### src/rtl/result_commit_fifo.sv
// In-order commit FIFO between the operation unit and the result consumer.
// First-word-fall-through head. Tracks commit count, sticky overflow and address-sequence errors.
module result_commit_fifo #(
  parameter int unsigned MEM_DEPTH  = 8,
  parameter int unsigned MEM_WIDTH  = 32,
  parameter int unsigned FIFO_DEPTH = 4,
  parameter int unsigned CNT_W      = 16
) (
  input  logic                                 clk_i,
  input  logic                                 rst_ni,
  input  logic                                 valid_i,
  input  logic [$clog2(MEM_DEPTH)-1:0]         addr_i,
  input  logic [MEM_WIDTH-1:0]                 data_i,
  input  logic                                 commit_ready_i,
  output logic                                 commit_valid_o,
  output logic [$clog2(MEM_DEPTH)-1:0]         commit_addr_o,
  output logic [MEM_WIDTH-1:0]                 commit_data_o,
  output logic [$clog2(FIFO_DEPTH+1)-1:0]      count_o,
  output logic                                 full_o,
  output logic                                 empty_o,
  output logic                                 overflow_o,
  output logic                                 addr_err_o,
  output logic [CNT_W-1:0]                     commits_o
);

  localparam int unsigned AW   = $clog2(MEM_DEPTH);
  localparam int unsigned AW_F = $clog2(FIFO_DEPTH);
  localparam int unsigned CW   = $clog2(FIFO_DEPTH + 1);

  logic [AW-1:0]        addr_mem [FIFO_DEPTH];
  logic [MEM_WIDTH-1:0] data_mem [FIFO_DEPTH];

  logic [AW_F-1:0]  wr_ptr_q, rd_ptr_q;
  logic [CW-1:0]    count_q;
  logic [AW-1:0]    exp_q;
  logic             overflow_q, addr_err_q;
  logic [CNT_W-1:0] commits_q;
  logic             push, pop, empty, full;

  assign empty = (count_q == '0);
  assign full  = (count_q == CW'(FIFO_DEPTH));
  assign pop   = !empty && commit_ready_i;
  // A pop in the same cycle frees a slot, so a full FIFO still accepts the push.
  assign push  = valid_i && (!full || pop);

  // Storage deliberately has no reset; only pointers and count define validity.
  always_ff @(posedge clk_i) begin
    if (push) begin
      addr_mem[wr_ptr_q] <= addr_i;
      data_mem[wr_ptr_q] <= data_i;
    end
  end

  always_ff @(posedge clk_i or negedge rst_ni) begin
    if (!rst_ni) begin
      wr_ptr_q   <= '0;
      rd_ptr_q   <= '0;
      count_q    <= '0;
      exp_q      <= '0;
      overflow_q <= 1'b0;
      addr_err_q <= 1'b0;
      commits_q  <= '0;
    end else begin
      if (push) begin
        wr_ptr_q <= wr_ptr_q + AW_F'(1);
        if (addr_i != exp_q) addr_err_q <= 1'b1;
        exp_q <= (addr_i == AW'(MEM_DEPTH - 1)) ? '0 : addr_i + AW'(1);
      end
      if (valid_i && !push) overflow_q <= 1'b1;
      if (pop) begin
        rd_ptr_q  <= rd_ptr_q + AW_F'(1);
        commits_q <= commits_q + CNT_W'(1);
      end
      if (push && !pop)      count_q <= count_q + CW'(1);
      else if (pop && !push) count_q <= count_q - CW'(1);
    end
  end

  always_comb begin
    commit_valid_o = !empty;
    commit_addr_o  = '0;
    commit_data_o  = '0;
    if (!empty) begin
      commit_addr_o = addr_mem[rd_ptr_q];
      commit_data_o = data_mem[rd_ptr_q];
    end
  end

  assign count_o    = count_q;
  assign full_o     = full;
  assign empty_o    = empty;
  assign overflow_o = overflow_q;
  assign addr_err_o = addr_err_q;
  assign commits_o  = commits_q;

endmodule

### config.mk
export PLATFORM = asap7
export DESIGN_NAME = result_commit_fifo
export DESIGN_NICKNAME = d
export VERILOG_FILES = /design/src/rtl/result_commit_fifo.sv
export SDC_FILE = /design/constraint.sdc
export NUM_CORES = 1
export LEC_CHECK = 0
export BUFFER_PORTS_ARGS = -buffer_cell BUFx2_ASAP7_75t_R
export CORE_ASPECT_RATIO = 0.5
export CORE_MARGIN = 1
export CORE_UTILIZATION = 64
export CORNER = BC
export DETAILED_ROUTE_END_ITERATION = 10
export PLACE_DENSITY = 0.95
export SYNTH_ARGS = -nofsm -noshare
export SYNTH_HDL_FRONTEND = slang
export SYNTH_SLANG_ARGS = --single-unit
### constraint.sdc
# times in ps, capacitances in fF
create_clock -name clk_i -period 340 [get_ports clk_i]
set_input_delay 17 -clock clk_i [delete_from_list [all_inputs] [get_ports clk_i]]
set_output_delay 17 -clock clk_i [all_outputs]
set_load 1 [all_outputs]
==> flow_metrics.tcl, run 1 <==
set metrics [dict create \
    status "complete, no violations" \
    core_area_um2 181.2 \
    setup_viol 0 \
    grt_usage_pct 12.80 \
    slowest_stage "DFFASRHQNx1" \
    critPathMaxFanout 21 \
    grt_pass1_wl_mm 4.155 \
    antenna_left 0 \
    fmax_mhz 3278 \
    whs_ps 2.311 \
    utilization_pct 77.35 \
    die_w_um 21.21 \
    max_cap_violations 0 \
    worstPathCellList "AND3x2, INVx1, BUFx6f, OA21x2, BUFx2" \
    p_clk_share_pct 16.3 \
    r2r-end "data_mem[2][3]" \
    drcViolationCount 0 \
    synth-seq-cells 168 \
    ctsResizeCount 0 \
    hp-class "in2reg" \
    max_stage_delay_ps 65 \
    start_kind "register" \
    hold_viol 0 \
    ir_drop_uv 11050 \
    switching_share_pct 33.86 \
    crit_type "reg2out" \
    min_to "data_mem[2][18]" \
    h-tree-depth 4 \
    die_area_um2 246.2 \
    rows 35 \
    drt_iter0_markers 249 \
    clockBufferDepth 2 \
    pwr-share-seq_pct 36.1 \
    syn_area_um2 118.1 \
    synthDistinctLibCells 28 \
    yosys.area_share.simple_pct 14.42 \
    drive_gt1_share_pct 39.72 \
    synth_area_leaders "DFFHQNx1 (35%), DFFASRHQNx1 (9.0%), AO21x1 (7.9%), AOI21x1 (7.3%), OA211x2 (7.1%)" \
    final_area_um2 140.1 \
    holdBufCountCts 143 \
    drv_slew 0 \
    slew_headroom_pct 42.72 \
    numPortBuffers 97 \
    initial_utilization_pct 65.20 \
    wl_per_cell_um 2.092 \
    fin_nets 1179 \
    synth_top_area_cell "DFFHQNx1" \
    synthXorXnorAreaFrac_pct 3.037 \
    ios 98 \
    drt_wl_total_mm 2.559 \
    combPwrFrac_pct 47.6 \
    ys_seq_area_share_pct 43.55 \
    regToRegSetupSlack_ps 90 \
    period_needed_ps 305.1 \
    n_antenna_cell 0 \
    post_dp_cell_area_um2 123.6 \
    cp-end-kind "output port" \
    hold_path_startpoint "data_i[18]" \
    dr_total_vias 9159 \
    worstHoldPathCells 5 \
    p_leak_nw 79.48 \
    tns_ps 0 \
    instances_no_fill 1223 \
    cts_tree "done" \
    reg2reg_depth 6 \
    grt_pass1_vias 8743 \
    synth_comb_area_leader "compound AO/OA/AOI/OAI gates" \
    cts_made_buffers 17 \
    dp_hpwl_mm 1.478 \
    period_share_pct 89.73 \
    grt_overflow 0 \
    synth_warnings 1 \
    area_growth_pct 18.64 \
    power_density_mw_per_mm2 32770 \
    dpl.cell_count 1048 \
    cts_setup_buffers 0 \
    cts_root_buffer "BUFx4" \
    synthAdderAreaFrac_pct 0 \
    syn_avg_cell_area_um2 0.1282 \
    cts.sinks 168 \
    path_clk_slew_ps 16 \
    synth_cells 921 \
    worst_pin_slew_ps 183.3 \
    skew_ps 4.282 \
    p_switching_mw 1.555 \
    clk_latency_ps 64 \
    die_h_um 11.61 \
    grt_max_degree 73 \
    arrival_ps 288 \
    rsz0062_at_grt "false" \
    drt-vias-per-instance 7.489 \
    r2r-start "count_o[0]" \
    cp_data_required_time_ps 323 \
    drtPass1Iterations 4 \
    power.internal_mw 3.037 \
    netlist.area_leader.share_pct 34.56 \
    fillers 734 \
    synth_compound_area_share_pct 28.87 \
    place.gp.congestion 0.5484 \
]
-- cell usage in the layout (no fill, tap or decap), types with 3 or more instances in the layout --
cell / count
AND2x2: 6
AND3x1: 47
AND4x1: 4
AO21x1: 107
AOI21x1: 74
BUFx10: 16
BUFx2: 241
BUFx3: 8
BUFx6f: 4
DFFASRHQNx1: 28
DFFHQNx1: 140
INVx1: 129
INVx6: 4
NAND2x1: 73
OA211x2: 72
OA21x2: 71
OAI21x1: 4
OR3x1: 46
OR4x1: 6
OR5x1: 3
TIEHIx1: 28
XNOR2x1: 4
XNOR2x2: 14
XOR2x2: 4
-- kinds of logic after synthesis --
| family | after synthesis |
|---|---|
| buffers and inverters | 211 |
| AO/OA/AOI/OAI | 328 |
| AND/OR/NAND/NOR | 191 |
| other | 1 |
| flip-flops | 168 |
| XOR/XNOR | 22 |
-- power by group through the flow --
| stage | Sequential [mW] | Combinational (mW) | Clock, mW |
|---|---|---|---|
| 2_1_floorplan | 1.65 | 1.70 | 0 |
| 5_1_grt | 1.68 | 2.28 | 0.772 |
| 3_5_place_dp | 1.68 | 2.03 | 0 |
| 4_1_cts | 1.65 | 2.16 | 0.748 |
| 6_report | 1.66 | 2.18 | 0.749 |
| 3_3_place_gp | 1.67 | 2.00 | 0 |
-- critical path, delay by kind of cell (launching register included) --
family | cells | cell delay [ps]
AO/OA/AOI/OAI | 1 | 19
buffers and inverters | 3 | 94
flip-flops | 1 | 65
AND/OR/NAND/NOR | 1 | 34
-- registers in the layout, indices dropped and copies added (netlist names) --
register	cells
data_mem	128
commits_o	16
addr_mem	12
count_o	3
exp_q	3
rd_ptr_q	2
wr_ptr_q	2
addr_err_o	1
overflow_o	1
-- per-stage QoR --
step	setup slack [ps]	power [mW]
after CTS	38.37	4.563
final	34.92	4.592
after global placement	93.96	3.666
after detailed placement	89.59	3.709
after global routing	24.88	4.724
after floorplan	147.6	3.342
-- synth_stat cells (all sizes together) --
cell type,n
AND2,6
OA21,71
NOR2,3
AO21,107
DFFHQN,140
DFFASRHQN,28
BUF,79
OR5,3
OR2,1
INV,132
AOI21,74
OA211,72
TIEHI,1
AND3,48
XNOR2,18
XOR2,4
OR4,7
NAND2,73
OR3,46
AND4,4
OAI21,4
-- worst max path at each step --
stage	start	endpoint	slack (ps)
detailed placement	count_o[0]	wr_ptr_q[0]	90
finish	count_o[0]	commit_data_o[27]	35
global placement	count_o[0]	wr_ptr_q[0]	94
global route	count_o[0]	commit_data_o[28]	25
CTS	count_o[0]	commit_data_o[27]	38
floorplan	count_o[1]	wr_ptr_q[0]	148
-- area by class of cell --
class / count / area [um^2] / area share, %
clock buffer: 24 / 5.016 / 3.579
multi-input combinational: 541 / 54.73 / 39.06
timing repair buffer: 252 / 18.78 / 13.40
inverter: 132 / 5.832 / 4.162
clock inverter: 8 / 1.064 / 0.7595
tap: 70 / 2.041 / 1.457
tie: 28 / 1.225 / 0.8740
sequential: 168 / 51.44 / 36.71
-- layer usage --
metal | track usage [%] | vias to the layer above | wire, um
M7 | 0.04720 | - | 0
M6 | 0 | 0 | 0
M5 | 3.948 | 0 | 97
M4 | 3.390 | 115 | 357
M3 | 26.28 | 782 | 1270
M2 | 28.76 | 4771 | 833
M1 | - | 3491 | -
Note: power is estimated with default switching activity, not from simulation.
==> run 2, diff against run 1 <==
--- a/config.mk
+++ b/config.mk
@@ -8,10 +8,11 @@
 export BUFFER_PORTS_ARGS = -buffer_cell BUFx2_ASAP7_75t_R
 export CORE_ASPECT_RATIO = 0.5
 export CORE_MARGIN = 1
-export CORE_UTILIZATION = 64
+export CORE_UTILIZATION = 45
 export CORNER = BC
 export DETAILED_ROUTE_END_ITERATION = 10
-export PLACE_DENSITY = 0.95
+export MAX_ROUTING_LAYER = M5
+export PLACE_DENSITY = 0.66
 export SYNTH_ARGS = -nofsm -noshare
 export SYNTH_HDL_FRONTEND = slang
 export SYNTH_SLANG_ARGS = --single-unit
==> run 2 against run 1 <==
Effect of this change:
- clock skew down 0.30 ps
- flip-flop and latch count unchanged
- sequential share of layout area down 0.37 points
- clock power up 28%
- combinational power about the same
- register-to-register slack worse by 9 ps
- count of clock-buffer cells in the layout up 3
- via count down 2.8%
- die area up 36%
- critical endpoint is now commit_data_o[13]
- largest cell class unchanged
- highest routed layer unchanged
==> flow_metrics.tcl, run 2 (synthesized netlist as in run 1, its figures left out) <==
set metrics [dict create \
    status "complete, no violations" \
    arrival_ps 289 \
    grt_use_m4_pct 2.518 \
    worstPathCellList "BUFx6f, NAND2x1, OA211x2, OA21x2, BUFx2" \
    cp_data_required_time_ps 323 \
    rows 42 \
    area_growth_pct 19.84 \
    skew_ps 3.978 \
    n_antenna_cell 0 \
    slew_headroom_pct 29.72 \
    dp_slack_ps 99.16 \
    place.gp.congestion 0.5631 \
    p_leak_nw 81.25 \
    regToRegSetupSlack_ps 81 \
    period_needed_ps 305.6 \
    drt_iter0_markers 131 \
    dr_total_vias 8907 \
    power.internal_mw 3.232 \
    grt_pass1_wl_mm 4.084 \
    setup_viol 0 \
    wl_per_cell_um 2.092 \
    tns_ps 0 \
    drtPass1Iterations 4 \
    initial_utilization_pct 45.60 \
    worst_pin_slew_ps 224.9 \
    pwr-share-seq_pct 34.6 \
    final_cell_mix "BUFx2 (232), DFFHQNx1 (140), INVx1 (129)" \
    drt_wl_total_mm 2.567 \
    power_density_mw_per_mm2 33720 \
    cts_setup_buffers 0 \
    regMostFlops "data_mem" \
    dp_hpwl_mm 1.446 \
    numPortBuffers 97 \
    die_w_um 24.91 \
    slowest_stage "DFFASRHQNx1" \
    rsz0062_at_grt "false" \
    grt_pass1_vias 8286 \
    drive_gt1_share_pct 39.20 \
    cts_tree "done" \
    antenna_left 0 \
    critPathMaxFanout 95 \
    ios 98 \
    period_share_pct 89.88 \
    holdBufCountCts 130 \
    die_h_um 13.46 \
    setup_slack_ps 34.41 \
    die_area_um2 335.2 \
    grt_usage_pct 12.40 \
    combPwrFrac_pct 45.3 \
    ctsResizeCount 0 \
    p_switching_mw 1.541 \
    switching_share_pct 32.28 \
    max_cap_violations 0 \
    start_kind "register" \
    grt_overflow 0 \
    use_m2_pct 22.35 \
    fmax_mhz 3272 \
    grt_max_degree 96 \
    cts_made_buffers 17 \
    cts_root_buffer "BUFx8" \
    busiest_layer "M2" \
    path_clk_slew_ps 10 \
    p_clk_share_pct 20.2 \
    ir_drop_uv 11590 \
    drv_slew 0 \
    h-tree-depth 4 \
    cp-end-kind "output port" \
    max_stage_delay_ps 45 \
    final_common_cell "BUFx2" \
    use_m3_pct 18.89 \
    fin_nets 1169 \
    cts.sinks 168 \
    drcViolationCount 0 \
    core_area_um2 259.0 \
    drt-vias-per-instance 7.259 \
    hp-class "in2reg" \
    crit_type "reg2out" \
    clockBufferDepth 2 \
    clk_latency_ps 58 \
    hold_viol 0 \
    largest_reg_flops 128 \
]
-- run 2: changes by cell type in the layout (fill, tap and decap cells not counted), moves of 2 or more --
cell,previous run,this run
BUFx10,16,0
BUFx16f,0,16
BUFx2,241,232
BUFx3,8,11
BUFx6f,4,2
INVx6,4,1
-- run 2: metrics by stage --
step	utilization, %	std cells	cell area [um^2]	hold WS (ps)	power [mW]
2_1_floorplan	-	948	119.3	0.09650	3.342
3_3_place_gp	47.87	1063	124.0	34.55	3.701
3_5_place_dp	47.87	1063	124.0	34.16	3.719
4_1_cts	54.59	1225	141.4	0.09170	4.773
5_1_grt	54.64	1227	141.5	0.7312	4.923
6_report	54.64	1227	141.5	2.354	4.772
-- run 2: power by group through the flow --
stage          Combinational (mW)  Sequential, mW  Clock, mW
2_1_floorplan                1.70            1.65          0
3_3_place_gp                 2.03            1.67          0
3_5_place_dp                 2.05            1.67          0
4_1_cts                      2.15            1.65      0.969
5_1_grt                      2.26            1.67      0.994
6_report                     2.16            1.65      0.962
-- run 2: worst paths after layout --
path | from | to | depth (start not counted)
worst max-delay path | rd_ptr_q[0] | commit_data_o[13] | 5
worst min-delay path | data_i[19] | data_mem[2][19] | 4
worst max register to register | count_o[0] | data_mem[1][15] | 6
worst min register to register | addr_err_o | addr_err_o | 1
max in group asynchronous | rst_ni | wr_ptr_q[1] | 4
min in group asynchronous | rst_ni | commits_o[12] | 4
-- run 2: critical path: cells and delay by family, from the launching register on --
family | cells | cell delay, ps
DFF | 1 | 45
buffers and inverters | 2 | 41
AOI/OAI and AO/OA | 2 | 41
and+or+nand+nor | 1 | 37
-- run 2: area by class of cell --
| type | count | area (um^2) |
|---|---|---|
| multi-input combinational | 541 | 54.73 |
| clock inverter | 5 | 0.4957 |
| timing repair buffer | 242 | 17.95 |
| inverter | 132 | 5.832 |
| sequential | 168 | 51.44 |
| fill | 1348 | 117.5 |
| tie | 28 | 1.225 |
| tap | 84 | 2.449 |
| clock buffer | 27 | 7.421 |
-- run 2: layer usage --
metal / share of wire, % / wire length (um)
M3: 48 / 1236
M7: 0 / 0
M6: 0 / 0
M4: 7.4 / 189
M5: 3.1 / 80
M2: 41 / 1060
==> run 3, diff against run 2 <==
--- a/config.mk
+++ b/config.mk
@@ -10,6 +10,7 @@
 export CORE_MARGIN = 1
 export CORE_UTILIZATION = 45
 export CORNER = BC
+export CTS_CLUSTER_SIZE = 14
 export DETAILED_ROUTE_END_ITERATION = 10
 export MAX_ROUTING_LAYER = M5
 export PLACE_DENSITY = 0.66
==> constraint.sdc (replaced) <==
# times in ps, capacitances in fF
create_clock -name clk_i -period 370 [get_ports clk_i]
set_input_delay 18.5 -clock clk_i [delete_from_list [all_inputs] [get_ports clk_i]]
set_output_delay 18.5 -clock clk_i [all_outputs]
set_load 1 [all_outputs]
==> run 3 against run 2 <==
Effect of this change:
- cell count down 1.1%
- clock skew up 2.0 ps
- power down 9.6%
- routed wire length down 3.0%
- critical path depth unchanged
- die area unchanged
- design area down 0.75%
- critical path type unchanged
- largest power group unchanged
==> flow_metrics.tcl, run 3 (synthesized netlist as in run 1, its figures left out) <==
set metrics [dict create \
    n_antenna_cell 0 \
    grt_pass1_wl_mm 3.962 \
    core_area_um2 259.0 \
    slowest_stage "DFFASRHQNx1" \
    hp-class "in2reg" \
    rsz0062_at_grt "false" \
    drtPass1Iterations 4 \
    max_stage_delay_ps 63 \
    pwr-share-seq_pct 35.1 \
    final_common_cell "BUFx2" \
    wl_m4_um 200 \
    die_w_um 24.91 \
    h-tree-depth 4 \
    drv_slew 0 \
    cts_tree "done" \
    tns_ps 0 \
    ir_drop_uv 11060 \
    status "complete, no violations" \
    fillers 1332 \
    skew_ps 6.023 \
    clockBufferDepth 2 \
    m3WireLength_mm 1.150 \
    worstPathCellList "AND3x2, INVx1, BUFx3, OA21x2, BUFx2" \
    place.gp.congestion 0.5704 \
    antenna_left 0 \
    cp-end-kind "output port" \
    largest_reg_flops 128 \
    endpoint "commit_data_o[26]" \
    cts_root_buffer "BUFx8" \
    reg2reg_depth 5 \
    switching_share_pct 32.50 \
    r2r-start "count_o[0]" \
    grt_pass1_vias 8116 \
    critPathMaxFanout 24 \
    rows 42 \
    period_needed_ps 318.7 \
    regToRegSetupSlack_ps 117 \
    worst_pin_slew_ps 194.6 \
    final_cell_mix "BUFx2 (219), DFFHQNx1 (140), INVx1 (129)" \
    hold_viol 0 \
    fmax_mhz 3138 \
    area_growth_pct 18.94 \
    start_kind "register" \
    grt_usage_pct 11.99 \
    wl_per_cell_um 2.052 \
    period_share_pct 86.14 \
    initial_utilization_pct 45.60 \
    slew_headroom_pct 39.20 \
    die_area_um2 335.2 \
    crit_type "reg2out" \
    die_h_um 13.46 \
    dr_total_vias 8790 \
    power.internal_mw 2.912 \
    cp_data_required_time_ps 352 \
    cts.sinks 168 \
    drt_iter0_markers 202 \
    drt_wl_total_mm 2.491 \
    fin_nets 1156 \
    critPathLaunch "count_o[0]" \
    p_switching_mw 1.402 \
    power_density_mw_per_mm2 30710 \
    path_clk_slew_ps 12 \
    wl_m2_mm 1.050 \
    clk_latency_ps 60 \
    p_clk_share_pct 19.7 \
    combPwrFrac_pct 45.1 \
    arrival_ps 300 \
    setup_viol 0 \
    numPortBuffers 97 \
    grt_max_degree 93 \
    ctsResizeCount 0 \
    grt_overflow 0 \
    dp_hpwl_mm 1.487 \
    utilization_pct 54.23 \
    drive_gt1_share_pct 38.50 \
    p_leak_nw 80.36 \
    ios 98 \
    drcViolationCount 0 \
    multiInputGateArea_um2 54.73 \
    regMostFlops "data_mem" \
    seqCellArea_um2 51.44 \
    max_cap_violations 0 \
    r2r-end "count_o[0]" \
    cts_made_buffers 17 \
    drt-vias-per-instance 7.241 \
]
-- run 3: cell types whose count changed in the layout (fill, tap and decap cells not counted) --
cell and delta:
BUFx12 +1, BUFx2 -13, BUFx24 -1, BUFx3 -2
BUFx4f -2, BUFx6f +1, CKINVDCx5p33 +1, INVx3 +5
INVx4 +1, INVx5 -3, INVx6 -1
-- run 3: timing repair --
action / 4_1_cts / 5_1_grt
setup buffers: 0 / 0
endpoints found under the hold margin: 175 / 16
hold buffers: 111 / 9
-- run 3: how the worst min path moves through the flow --
stage | depth (start not counted) | endpoint | startpoint | slack [ps]
after CTS | 4 | data_mem[3][4] | data_i[4] | 0.09
final | 4 | data_mem[1][29] | data_i[29] | 2
after detailed placement | 1 | commits_o[11] | rst_ni | 37
after global placement | 1 | commits_o[12] | rst_ni | 36
after floorplan | 0 | addr_err_o | rst_ni | 2
after global routing | 4 | data_mem[2][29] | data_i[29] | 0.7
-- run 3: critical path: cells and delay by family (launching register included) --
| kind | cells | cell delay [ps] |
|---|---|---|
| compound gates | 1 | 19 |
| simple gates | 1 | 34 |
| flops | 1 | 63 |
| buf+inv | 3 | 113 |
-- run 3: final cells by class --
class / instances / share of cell area, %
well taps: 84 / 1.744
clock inverters: 8 / 0.6020
flip-flops and latches: 168 / 36.62
tie cells: 28 / 0.8718
repair buffers: 229 / 12.13
multi-input cells: 541 / 38.96
clock buffers: 24 / 4.920
inverters: 132 / 4.152
-- run 3: power by group through the flow --
stage	sequential [mW]	clock [mW]	combinational, mW
CTS	1.52	0.859	1.94
detailed placement	1.54	0	1.88
finish	1.52	0.852	1.95
floorplan	1.51	0	1.56
global route	1.54	0.880	2.04
global placement	1.53	0	1.86
-- run 3: layer usage --
metal  share of wire (%)  track usage, %  up-vias
M1                     -               -     3447
M2                    42           22.11     4805
M3                    46           17.67      444
M4                   8.0           2.147       94
M5                   3.6           3.096        0
M6                     0               -        0
M7                     0               -        -
-- run 3: metrics by stage --
stage / worst slack [ps] / hold WS, ps / instance area, um^2 / total power [mW] / std cells
6_report: 51.28 / 1.899 / 140.5 / 4.314 / 1214
5_1_grt: 40.59 / 0.7051 / 140.5 / 4.456 / 1214
4_1_cts: 51.88 / 0.09199 / 139.8 / 4.321 / 1205
3_5_place_dp: 116.9 / 36.80 / 124.0 / 3.414 / 1062
3_3_place_gp: 119.6 / 35.67 / 124.0 / 3.397 / 1062
2_1_floorplan: 177.6 / 1.597 / 119.3 / 3.071 / 948
